**config.mk**
```make
export PLATFORM = asap7
export DESIGN_NAME = aes_inv_round_sched
export DESIGN_NICKNAME = d
export VERILOG_FILES = /design/src/rtl/aes_inv_round_sched.sv
export SDC_FILE = /design/constraint.sdc
export NUM_CORES = 1
export LEC_CHECK = 0
export BUFFER_PORTS_ARGS = -buffer_cell BUFx4_ASAP7_75t_R
export CAP_MARGIN = 20
export CORE_ASPECT_RATIO = 0.6
export CORE_MARGIN = 1
export CORE_UTILIZATION = 54
export CORNER = BC
export CTS_CLUSTER_DIAMETER = 15
export CTS_CLUSTER_SIZE = 8
export DETAILED_ROUTE_END_ITERATION = 8
export PLACE_DENSITY = 0.79
export SYNTH_ARGS = -nofsm -noshare
export SYNTH_HDL_FRONTEND = slang
export SYNTH_SLANG_ARGS = --single-unit
```
**constraint.sdc**
```tcl
# times in ps, capacitances in fF
create_clock -name clk -period 190 [get_ports clk]
set_input_delay 28.5 -clock clk [delete_from_list [all_inputs] [get_ports clk]]
set_output_delay 28.5 -clock clk [all_outputs]
set_load 0.5 [all_outputs]
```
**src/rtl/aes_inv_round_sched.sv**
```systemverilog
// Round scheduler for the shared AES inverse-cipher datapath: walks one tagged
// block through the 4*NUM_ROUNDS op sequence, one op_start/op_done handshake per op.
module aes_inv_round_sched #(
  parameter int NUM_ROUNDS = 10,
  parameter int TIMEOUT    = 15
) (
  input  logic       clk,
  input  logic       n_rst,
  input  logic       in_valid,
  input  logic [3:0] in_tag,
  output logic       in_ready,
  output logic       op_start,
  output logic [1:0] op_code,
  output logic [3:0] key_idx,
  input  logic       op_done,
  input  logic       abort,
  output logic       out_valid,
  output logic [3:0] out_tag,
  input  logic       out_ready,
  output logic       err,
  output logic       busy
);

  localparam int TW = $clog2(TIMEOUT + 1);

  localparam logic [1:0] OP_ADDKEY    = 2'd0;
  localparam logic [1:0] OP_INV_SHIFT = 2'd1;
  localparam logic [1:0] OP_INV_SUB   = 2'd2;
  localparam logic [1:0] OP_INV_MIX   = 2'd3;

  localparam logic [3:0]    KEY_FIRST  = 4'(NUM_ROUNDS);
  localparam logic [TW-1:0] TIMER_LAST = TW'(TIMEOUT - 1);

  typedef enum logic [2:0] {
    S_IDLE,
    S_ISSUE,
    S_WAIT,
    S_DONE,
    S_ERR
  } state_t;

  state_t        state_q, state_d;
  logic [1:0]    op_q, op_d;
  logic [3:0]    key_q, key_d;
  logic [3:0]    tag_q, tag_d;
  logic [TW-1:0] timer_q, timer_d;

  // The only ADDKEY carrying key NUM_ROUNDS is the opening whitening step,
  // which goes straight into InvShiftRows; every later ADDKEY is followed by InvMixColumns.
  function automatic logic [1:0] next_op(input logic [1:0] op, input logic [3:0] key);
    case (op)
      OP_ADDKEY:    next_op = (key == KEY_FIRST) ? OP_INV_SHIFT : OP_INV_MIX;
      OP_INV_SHIFT: next_op = OP_INV_SUB;
      OP_INV_SUB:   next_op = OP_ADDKEY;
      default:      next_op = OP_INV_SHIFT;
    endcase
  endfunction

  function automatic logic is_last_op(input logic [1:0] op, input logic [3:0] key);
    is_last_op = (op == OP_ADDKEY) && (key == 4'd0);
  endfunction

  always_ff @(posedge clk or negedge n_rst) begin
    if (!n_rst) begin
      state_q <= S_IDLE;
      op_q    <= OP_ADDKEY;
      key_q   <= 4'd0;
      tag_q   <= 4'd0;
      timer_q <= '0;
    end else begin
      state_q <= state_d;
      op_q    <= op_d;
      key_q   <= key_d;
      tag_q   <= tag_d;
      timer_q <= timer_d;
    end
  end

  always_comb begin
    state_d = state_q;
    op_d    = op_q;
    key_d   = key_q;
    tag_d   = tag_q;
    timer_d = timer_q;

    case (state_q)
      S_IDLE: begin
        if (in_valid && (in_tag != 4'd0)) begin
          tag_d   = in_tag;
          key_d   = KEY_FIRST;
          op_d    = OP_ADDKEY;
          state_d = S_ISSUE;
        end
      end
      S_ISSUE: begin
        timer_d = '0;
        state_d = S_WAIT;
      end
      S_WAIT: begin
        if (op_done) begin
          if (is_last_op(op_q, key_q)) begin
            state_d = S_DONE;
          end else begin
            op_d    = next_op(op_q, key_q);
            state_d = S_ISSUE;
            if (op_q == OP_ADDKEY) begin
              key_d = key_q - 4'd1;
            end
          end
        end else begin
          timer_d = timer_q + 1'b1;
          if (timer_q == TIMER_LAST) begin
            state_d = S_ERR;
          end
        end
      end
      S_DONE: begin
        if (out_ready) begin
          state_d = S_IDLE;
        end
      end
      S_ERR: begin
        state_d = S_IDLE;
      end
      default: begin
        state_d = S_IDLE;
      end
    endcase

    if (abort) begin
      state_d = S_IDLE;
      tag_d   = 4'd0;
    end
  end

  // Moore outputs; abort suppresses the pulses in the cycle it is seen.
  always_comb begin
    in_ready  = (state_q == S_IDLE);
    busy      = (state_q != S_IDLE);
    op_start  = (state_q == S_ISSUE) && !abort;
    out_valid = (state_q == S_DONE) && !abort;
    err       = (state_q == S_ERR) && !abort;
    out_tag   = (state_q == S_DONE) ? tag_q : 4'd0;
    op_code   = op_q;
    key_idx   = key_q;
  end

endmodule
```
==> results of run 1 <==
## metal layers
metal	share of wire	global-route usage	up-vias	routed length [um]
M7	0	0	-	0
M2	0.40	0.215	671	140
M1	-	-	468	-
M6	0	0	0	0
M3	0.45	0.153	96	155
M4	0.12	0.0337	16	40
M5	0.026	0.0238	0	9
## power by group through the flow
stage               Clock (mW)  Combinational (mW)  Sequential, mW
CTS                     0.0720               0.108           0.119
floorplan                    0              0.0702           0.123
finish                  0.0721               0.107           0.119
detailed placement           0               0.100           0.123
global placement             0              0.0998           0.123
global route            0.0753               0.112           0.120
## layout make-up
type | count | area [sq um]
fill | 155 | 7.64
sequential | 17 | 6.44
tap | 30 | 0.875
clock buffer | 4 | 0.292
multi-input combinational | 71 | 7.70
timing repair buffer | 35 | 3.47
inverter | 14 | 0.612
tie | 17 | 0.744
## flip-flops by register name, summed over array words and instances, names as in the netlist
register,count
timer_q,4
tag_q,4
op_code,2
key_idx,4
state_q,3
## synthesized netlist by cell type (2+ instances only)
library cell | n | area share
OAI22x1 | 2 | 0.019
OR3x2 | 3 | 0.020
AO21x1 | 3 | 0.017
AND3x1 | 8 | 0.045
DFFASRHQNx1 | 17 | 0.42
NOR2x1 | 8 | 0.045
BUFx6f | 3 | 0.028
OR2x2 | 3 | 0.017
AND5x1 | 4 | 0.030
OR4x1 | 4 | 0.026
AND2x2 | 2 | 0.011
AND4x2 | 2 | 0.015
OA211x2 | 8 | 0.060
NAND2x1 | 8 | 0.045
INVx1 | 14 | 0.040
AOI211x1 | 2 | 0.023
OR3x1 | 2 | 0.011
BUFx2 | 2 | 0.0094
OAI21x1 | 3 | 0.023
## critical path, stage by stage, from the launching register on
cell and delay, ps:
DFFASRHQNx1 47, BUFx3 19, OR3x2 34, NOR2x1 12
BUFx4f 14
## timing repair
item	4_1_cts	5_1_grt
pin swaps	1	4
resized for setup	0	5
hold endpoints to repair	17	0
endpoints found under the setup margin	7	8
setup buffers	6	1
hold buffers	1	0
## per-stage QoR
stage                     setup TNS [ps]  hold WS (ps)  instances  setup WS, ps  area [sq um]
after global routing               -17.5          2.95        188         -4.37          20.1
final                                  0          4.26        188         0.186          20.1
after detailed placement               0          37.7        178          8.39          19.3
after global placement                 0          37.8        178          11.5          19.3
after floorplan                        0          11.6        125          10.2          16.2
after CTS                              0          4.17        189         0.344          20.1
## path summary, 6_finish.rpt
| path | from | endpoint | slack (ps) |
|---|---|---|---|
| max | state_q[1]$_DFFE_PN0P_ | out_tag[0] | 0.2 |
| min | abort | state_q[0]$_DFFE_PN0P_ | 4 |
| max reg2reg | state_q[2]$_DFFE_PN0P_ | key_idx[1]$_DFFE_PN0P_ | 9 |
| min reg2reg | timer_q[1]$_DFFE_PN0P_ | timer_q[1]$_DFFE_PN0P_ | 52 |
| max in group asynchronous | n_rst | tag_q[0]$_DFFE_PN0P_ | 169 |
| min in group asynchronous | n_rst | state_q[1]$_DFFE_PN0P_ | 6 |
## logic make-up after synthesis
group	Yosys count	synth area share
other cells	1	0.00283
compound gates	22	0.180
simple gates	48	0.307
flops	17	0.417
xor+xnor	1	0.0104
buf+inv	20	0.0829
==> run metrics, run 1 <==
status complete, no violations; Combinational Power Share 0.360; Die Span Y 6.15 um; Iter 0 DRT Violations 45; Worst-Margin Slew 50.7 ps; Num CTS Buffers 3; crit end category output pin; Worst Reg-to-Reg Cells 5; die width between 8 and 9 um; final hold viol count 0; Hold Path Depth 2; largest net degree at the start of global routing 18; commonest non-fill, non-tap cell in the layout BUFx4; Antenna diodes 0; Initial Util 0.557; Nets around 170; critical path class reg -> out; vias in the first global route 1,159; yosys warns 1; clock tree buffer depth 2; RePlAce Congestion 0.514; CP startpoint kind register; die area 54.7 sq um; RSZ-0062 raised after global routing true; grt ovf 0; synthesized area around 15 sq um; GRT Resource Usage Total 0.0865; sw frac 0.370; sequential share of power 0.399; Final setup violation count 0; clock network power share 0.241; Port-buffer cells 24; PD cells approximately 15,000 mW/mm^2; Synth Flop Type DFFASRHQNx1; vias per cell 6.65; switching power approximately 110 uW; first-pass GRT wire length 562 um; core box area 27.8 sq um; post-synthesis sequential area ratio 0.417; CP Data Required Time 162 ps; Synth Area per Inst 0.142 sq um; Max Clk Rate ~5300 MHz; dpl hpwl 264 um; Routed Wire Length 346 um; VDD IR max 3420 uV; Leak 11.3 nW; relative slew slack 0.841; P_int 188 uW; Gate Count Post-Synth 109; skew final 3.14 ps; Root Buffer BUFx2; ys async rst share 1.00; Hold WC Path Type in -> reg; Design Power 299 uW; post-layout util 0.725; clock-pin slew on the worst setup and hold paths 23 ps; Final min period 190 ps; DRT antenna net count 0; MaxCap Viol Count 0; Distinct cells, synth 30; WL/cell 1.84 um; Residual DRC 0; share of layout cells above drive strength 1 0.386; critical path arrival 161 ps; H-tree depth 1; # IOs 25; FP Rows 15; Final Max Slew Viols 0; via count between 1,000 and 1,500; CTS tree done; insertion delay to the later sink of the worst-skew pair 34 ps; drt first pass iters 3; P&R area growth vs syn 30.2%; clock sinks 17; most frequent cells in the layout 19 x BUFx4, 17 x DFFASRHQNx1, 17 x TIEHIx1; fin crit share 0.999; Worst Path Max Fanout 6; Synth Register Bits 17
Power figures use the tool's default switching activity.
==> inputs of run 2 (changes only) <==
--- a/config.mk
+++ b/config.mk
@@ -5,9 +5,9 @@
 export SDC_FILE = /design/constraint.sdc
 export NUM_CORES = 1
 export LEC_CHECK = 0
+export ABC_CLOCK_PERIOD_IN_PS = 190
 export BUFFER_PORTS_ARGS = -buffer_cell BUFx4_ASAP7_75t_R
 export CAP_MARGIN = 20
-export CORE_ASPECT_RATIO = 0.6
 export CORE_MARGIN = 1
 export CORE_UTILIZATION = 54
 export CORNER = BC
==> run 2 against run 1 <==
Against the previous run:
- register-to-register slack gained 2 ps
- fmax rose by 1.7%
- via count decreased by 0.72%
- routed wire length is 8.7% lower
- combinational power about the same
- first-iteration DRC count decreased by 27%
- total power shrank 0.82%
- sequential share of layout area is 0.30 points lower
- clock power shrank 1%
==> run metrics, run 2 (synthesized netlist as in run 1, its figures left out) <==
status complete, no violations; Initial Util 0.570; RSZ-0062 raised after global routing true; DRT antenna net count 0; CP Data Required Time 162 ps; Die Span Y 7.35 um; die area 54.1 sq um; MaxCap Viol Count 0; relative slew slack 0.849; Port-buffer cells 24; Design Power 296 uW; GRT Resource Usage Total 0.0775; Final Max Slew Viols 0; VDD IR max 6990 uV; H-tree depth 1; final hold viol count 0; Final setup violation count 0; crit end category output pin; GR Util M3 0.159; drt first pass iters 2; die width 7.35 um; Worst-Margin Slew 48.2 ps; PD cells 14,600 mW/mm^2; Nets 168; post-layout util 0.749; grt ovf 0; WL/cell 1.62 um; Antenna diodes 0; critical path arrival roughly 160 ps; via count 1,242; Root Buffer BUFx2; Routed Wire Length 316 um; clock sinks 17; CTS tree done; Final min period 187 ps; FP Rows 19; M4 Use GR 0.0209; clock tree buffer depth 2; Hold WC Path Type in -> reg; largest net degree at the start of global routing 18; core box area 27.1 sq um; Iter 0 DRT Violations 33; Num CTS Buffers 3; CP startpoint kind register; M2 usage 0.173; skew final just over 3 ps; vias per cell 6.37; Leak 11.3 nW; share of layout cells above drive strength 1 0.401; Worst Path Max Fanout 6; Most Crowded Layer GR M2; # IOs 25; clock-pin slew on the worst setup and hold paths 23 ps; vias in the first global route 1,193; critical path class reg -> out; most frequent cells in the layout 19 x BUFx4, 17 x DFFASRHQNx1, 17 x TIEHIx1; P&R area growth vs syn 31.4%; dpl hpwl 239 um; commonest non-fill, non-tap cell in the layout BUFx4; insertion delay to the later sink of the worst-skew pair ~33 ps; RePlAce Congestion approximately 0.51; Residual DRC 0; Max Clk Rate 5360 MHz; first-pass GRT wire length 532 um; fin crit share 0.982
[run 2: metal layers]
metal	wire, um	up-vias
M5	13	0
M1	-	466
M7	0	-
M2	116	663
M4	33	18
M3	153	95
M6	0	0
[run 2: cell type report]
type / instances / area [sq um]
Clock buffer: 4 / 0.292
Fill cell: 141 / 6.82
Inverter: 14 / 0.642
Multi-Input combinational cell: 71 / 7.71
Sequential cell: 17 / 6.44
Tap cell: 38 / 1.11
Tie cell: 17 / 0.744
Timing Repair Buffer: 34 / 3.38
[run 2: through the flow]
stage                     instance area, sq um  setup TNS (ps)  hold slack, ps  setup WS, ps  std cells
after CTS                                 20.1               0            5.98          1.12        194
after global placement                    19.5               0            38.0          21.3        186
after global routing                      20.3           -1.20            4.74        -0.880        195
after detailed placement                  19.5               0            37.9          17.7        186
final                                     20.3               0            5.80          3.34        195
after floorplan                           16.2               0            11.6          10.2        125
[run 2: worst paths after layout]
| path | startpoint | endpoint | slack [ps] | depth (start not counted) |
|---|---|---|---|---|
| max in group asynchronous | n_rst | timer_q[2]$_DFFE_PN0P_ | 169 | 2 |
| min reg2reg | timer_q[1]$_DFFE_PN0P_ | timer_q[1]$_DFFE_PN0P_ | 51 | 2 |
| min | abort | state_q[0]$_DFFE_PN0P_ | 6 | 2 |
| max | state_q[0]$_DFFE_PN0P_ | out_tag[3] | 3 | 4 |
| min in group asynchronous | n_rst | key_idx[0]$_DFFE_PN0P_ | 7 | 2 |
| max reg2reg | state_q[1]$_DFFE_PN0P_ | key_idx[1]$_DFFE_PN0P_ | 11 | 5 |
[run 2: worst max-delay path, cell delays in order, from the launching register on]
cell and delay (ps):
DFFASRHQNx1 46, BUFx3 18, OR3x2 34, NOR2x1 12, BUFx4f 14
[run 2: repair_timing]
item,CTS,global route
pin swaps,0,2
hold endpoints to repair,17,0
endpoints found under the setup margin,6,7
setup buffers,3,1
hold buffers,1,0
resized for setup,0,8
cloned,0,0
[run 2: where the power goes]
part | total, mW | internal, mW | switching [mW]
Clock | 0.0713 | 0.0282 | 0.0432
Sequential | 0.118 | 0.106 | 0.0118
Combinational | 0.107 | 0.0536 | 0.0533
==> inputs of run 3 (changes only) <==
==> config.mk (replaced) <==
export PLATFORM = asap7
export DESIGN_NAME = aes_inv_round_sched
export DESIGN_NICKNAME = d
export VERILOG_FILES = /design/src/rtl/aes_inv_round_sched.sv
export SDC_FILE = /design/constraint.sdc
export NUM_CORES = 1
export LEC_CHECK = 0
export ABC_CLOCK_PERIOD_IN_PS = 155
export BUFFER_PORTS_ARGS = -buffer_cell BUFx4_ASAP7_75t_R
export CAP_MARGIN = 20
export CORE_MARGIN = 1
export CORE_UTILIZATION = 49
export CORNER = BC
export CTS_CLUSTER_DIAMETER = 15
export CTS_CLUSTER_SIZE = 8
export DETAILED_ROUTE_END_ITERATION = 8
export PLACE_DENSITY = 0.75
export SYNTH_ARGS = -nofsm -noshare
export SYNTH_HDL_FRONTEND = slang
export SYNTH_SLANG_ARGS = --single-unit
==> constraint.sdc (replaced) <==
# times in ps, capacitances in fF
create_clock -name clk -period 155 [get_ports clk]
set_input_delay 23.25 -clock clk [delete_from_list [all_inputs] [get_ports clk]]
set_output_delay 23.25 -clock clk [all_outputs]
set_load 0.5 [all_outputs]
==> run 3 against run 2 <==
Against the previous run:
- the flow now finishes with violations (negative setup slack)
- cell area is 19% higher
- sequential share of layout area shrank 5.1 points
- first-iteration DRC count shrank 27%
- flip-flop and latch count stayed put
- sequential power increased by 20%
- clock skew fell by 0.70 ps
- worst setup slack worse by 34 ps
- combinational power up 79%
- routed wire length is 14% higher
- non-clock buffer count grew 25
- hold slack got worse by 4.9 ps
- utilization increased by 5.7 points
- critical path type unchanged
- largest cell class unchanged
==> run metrics, run 3 (synthesized netlist as in run 1, its figures left out) <==
sw frac 0.356; Antenna diodes 0; # IOs 25; Residual DRC 0; largest net degree at the start of global routing 18; Hold WC Path Type in -> reg; share of layout cells above drive strength 1 0.544; H-tree depth 1; Num CTS Buffers 3; first-pass GRT wire length 585 um; core box area approximately 30 sq um; commonest non-fill, non-tap cell in the layout BUFx3; Final min period roughly 190 ps; die area about 58 sq um; crit end category output pin; Nets 193; Worst-Margin Slew 36.9 ps; Iter 0 DRT Violations 24; die width 7.62 um; PD cells between 15,000 and 20,000 mW/mm^2; RePlAce Congestion 0.490; setup tns final -417 ps; fin area 24.2 sq um; VDD IR max between 10,000 and 15,000 uV; clock network power share 0.206; critical path class reg -> out; skew final ~2.3 ps; M2 usage 0.163; CP startpoint kind register; Most Crowded Layer GR M3; vias in the first global route 1,330; insertion delay to the later sink of the worst-skew pair 33 ps; CP Data Required Time around 130 ps; relative slew slack 0.885; Root Buffer BUFx2; CTS tree done; Die Span Y 7.62 um; largest stage delay on the critical path 46 ps; Initial Util 0.515; Design Power roughly 420 uW; WL/cell 1.62 um; fin cells 222; sequential share of power 0.338; clock sinks 17; critical path arrival 162 ps; Crit path max-delay family buffers and inverters; FP Rows 20; Slowest-stage cell, CP DFFASRHQNx1; hold_ws 0.945 ps; status complete, but fails checks; Final setup violation count 26; GR Util M3 0.165; Final Max Slew Viols 0; Buf/Inv on CP 4; M4 Use GR 0.0191; placed cell area about 21 sq um; failing checks negative setup slack; clock-pin slew on the worst setup and hold paths 22 ps; final hold viol count 0; Routed Wire Length 359 um; dpl hpwl 257 um; via count 1,363; switching power 149 uW; most frequent cells in the layout 23 x BUFx3, 17 x DFFASRHQNx1, 17 x TIEHIx1; MaxCap Viol Count 0; post-layout util 0.805; fin crit share 1.20; PnR worst setup slack -30.5 ps; grt ovf 0; drt first pass iters 4; Max Clk Rate roughly 5400 MHz; RSZ-0062 raised after global routing true; Port-buffer cells 24; clock tree buffer depth 2; cell total after placement 200; Leak 16.5 nW; DP Worst Slack -7.31 ps; vias per cell 6.14; Combinational Power Share 0.456; DRT antenna net count 0; P_int 271 uW; P&R area growth vs syn 56.4%; CP cell instances BUFx3 > INVx3 > BUFx6f > OR3x2 > NOR2x1 > BUFx4f; GRT Resource Usage Total 0.0758; Worst Path Max Fanout 2
[run 3: cell types whose count changed in the layout (fill, tap and decap cells not counted), moves of 3 or more]
cell / delta
BUFx3: +14
BUFx4: -4
BUFx6f: +13
INVx1: -3
NAND2x1: -4
NAND2x2: +4
[run 3: worst register-to-register path, stage delays in order, from the launching register on]
cell	delay (ps)
DFFASRHQNx1	46
BUFx3	18
AND3x4	21
BUFx6f	14
BUFx6f	13
NAND3x2	7
BUFx6f	17
NAND2x1	10
OA211x2	20
[run 3: final timing paths]
check                                       startpoint                     end  slack (ps)  cells past startpoint
worst min-delay path                             abort  state_q[0]$_DFFE_PN0P_         0.9                      2
worst max-delay path            state_q[1]$_DFFE_PN0P_                op_start         -31                      6
worst max register to register  state_q[1]$_DFFE_PN0P_    tag_q[2]$_DFFE_PN0P_         -22                      8
max in group asynchronous                        n_rst  timer_q[2]$_DFFE_PN0P_         140                      2
worst min register to register  timer_q[3]$_DFFE_PN0P_  timer_q[3]$_DFFE_PN0P_          53                      2
min in group asynchronous                        n_rst  key_idx[2]$_DFFE_PN0P_           2                      2
[run 3: what timing repair did]
item,CTS,global route
hold endpoints to repair,17,0
pin swaps,19,18
hold buffers,1,0
setup buffers,14,4
resized for setup,25,12
endpoints found under the setup margin,21,29
[run 3: cell type report]
cell class              count  area (sq um)
well taps                  40          1.17
tie cells                  17         0.744
inverters                  14         0.714
multi-input cells          71          8.50
flip-flops and latches     17          6.44
repair buffers             59          6.33
clock buffers               4         0.292
fillers                   131          5.85
[run 3: power groups by stage]
stage | Combinational [mW] | Clock [mW] | Sequential, mW
final | 0.191 | 0.0866 | 0.142
after CTS | 0.178 | 0.0869 | 0.141
after global placement | 0.147 | 0 | 0.145
after detailed placement | 0.148 | 0 | 0.145
after global routing | 0.199 | 0.0928 | 0.143
after floorplan | 0.0869 | 0 | 0.151
[run 3: per-layer routing]
layer / wire length (um) / vias up
M1: - / 516
M2: 119 / 742
M3: 192 / 88
M4: 34 / 17
M5: 11 / 0
M6: 0 / 0
M7: 0 / -
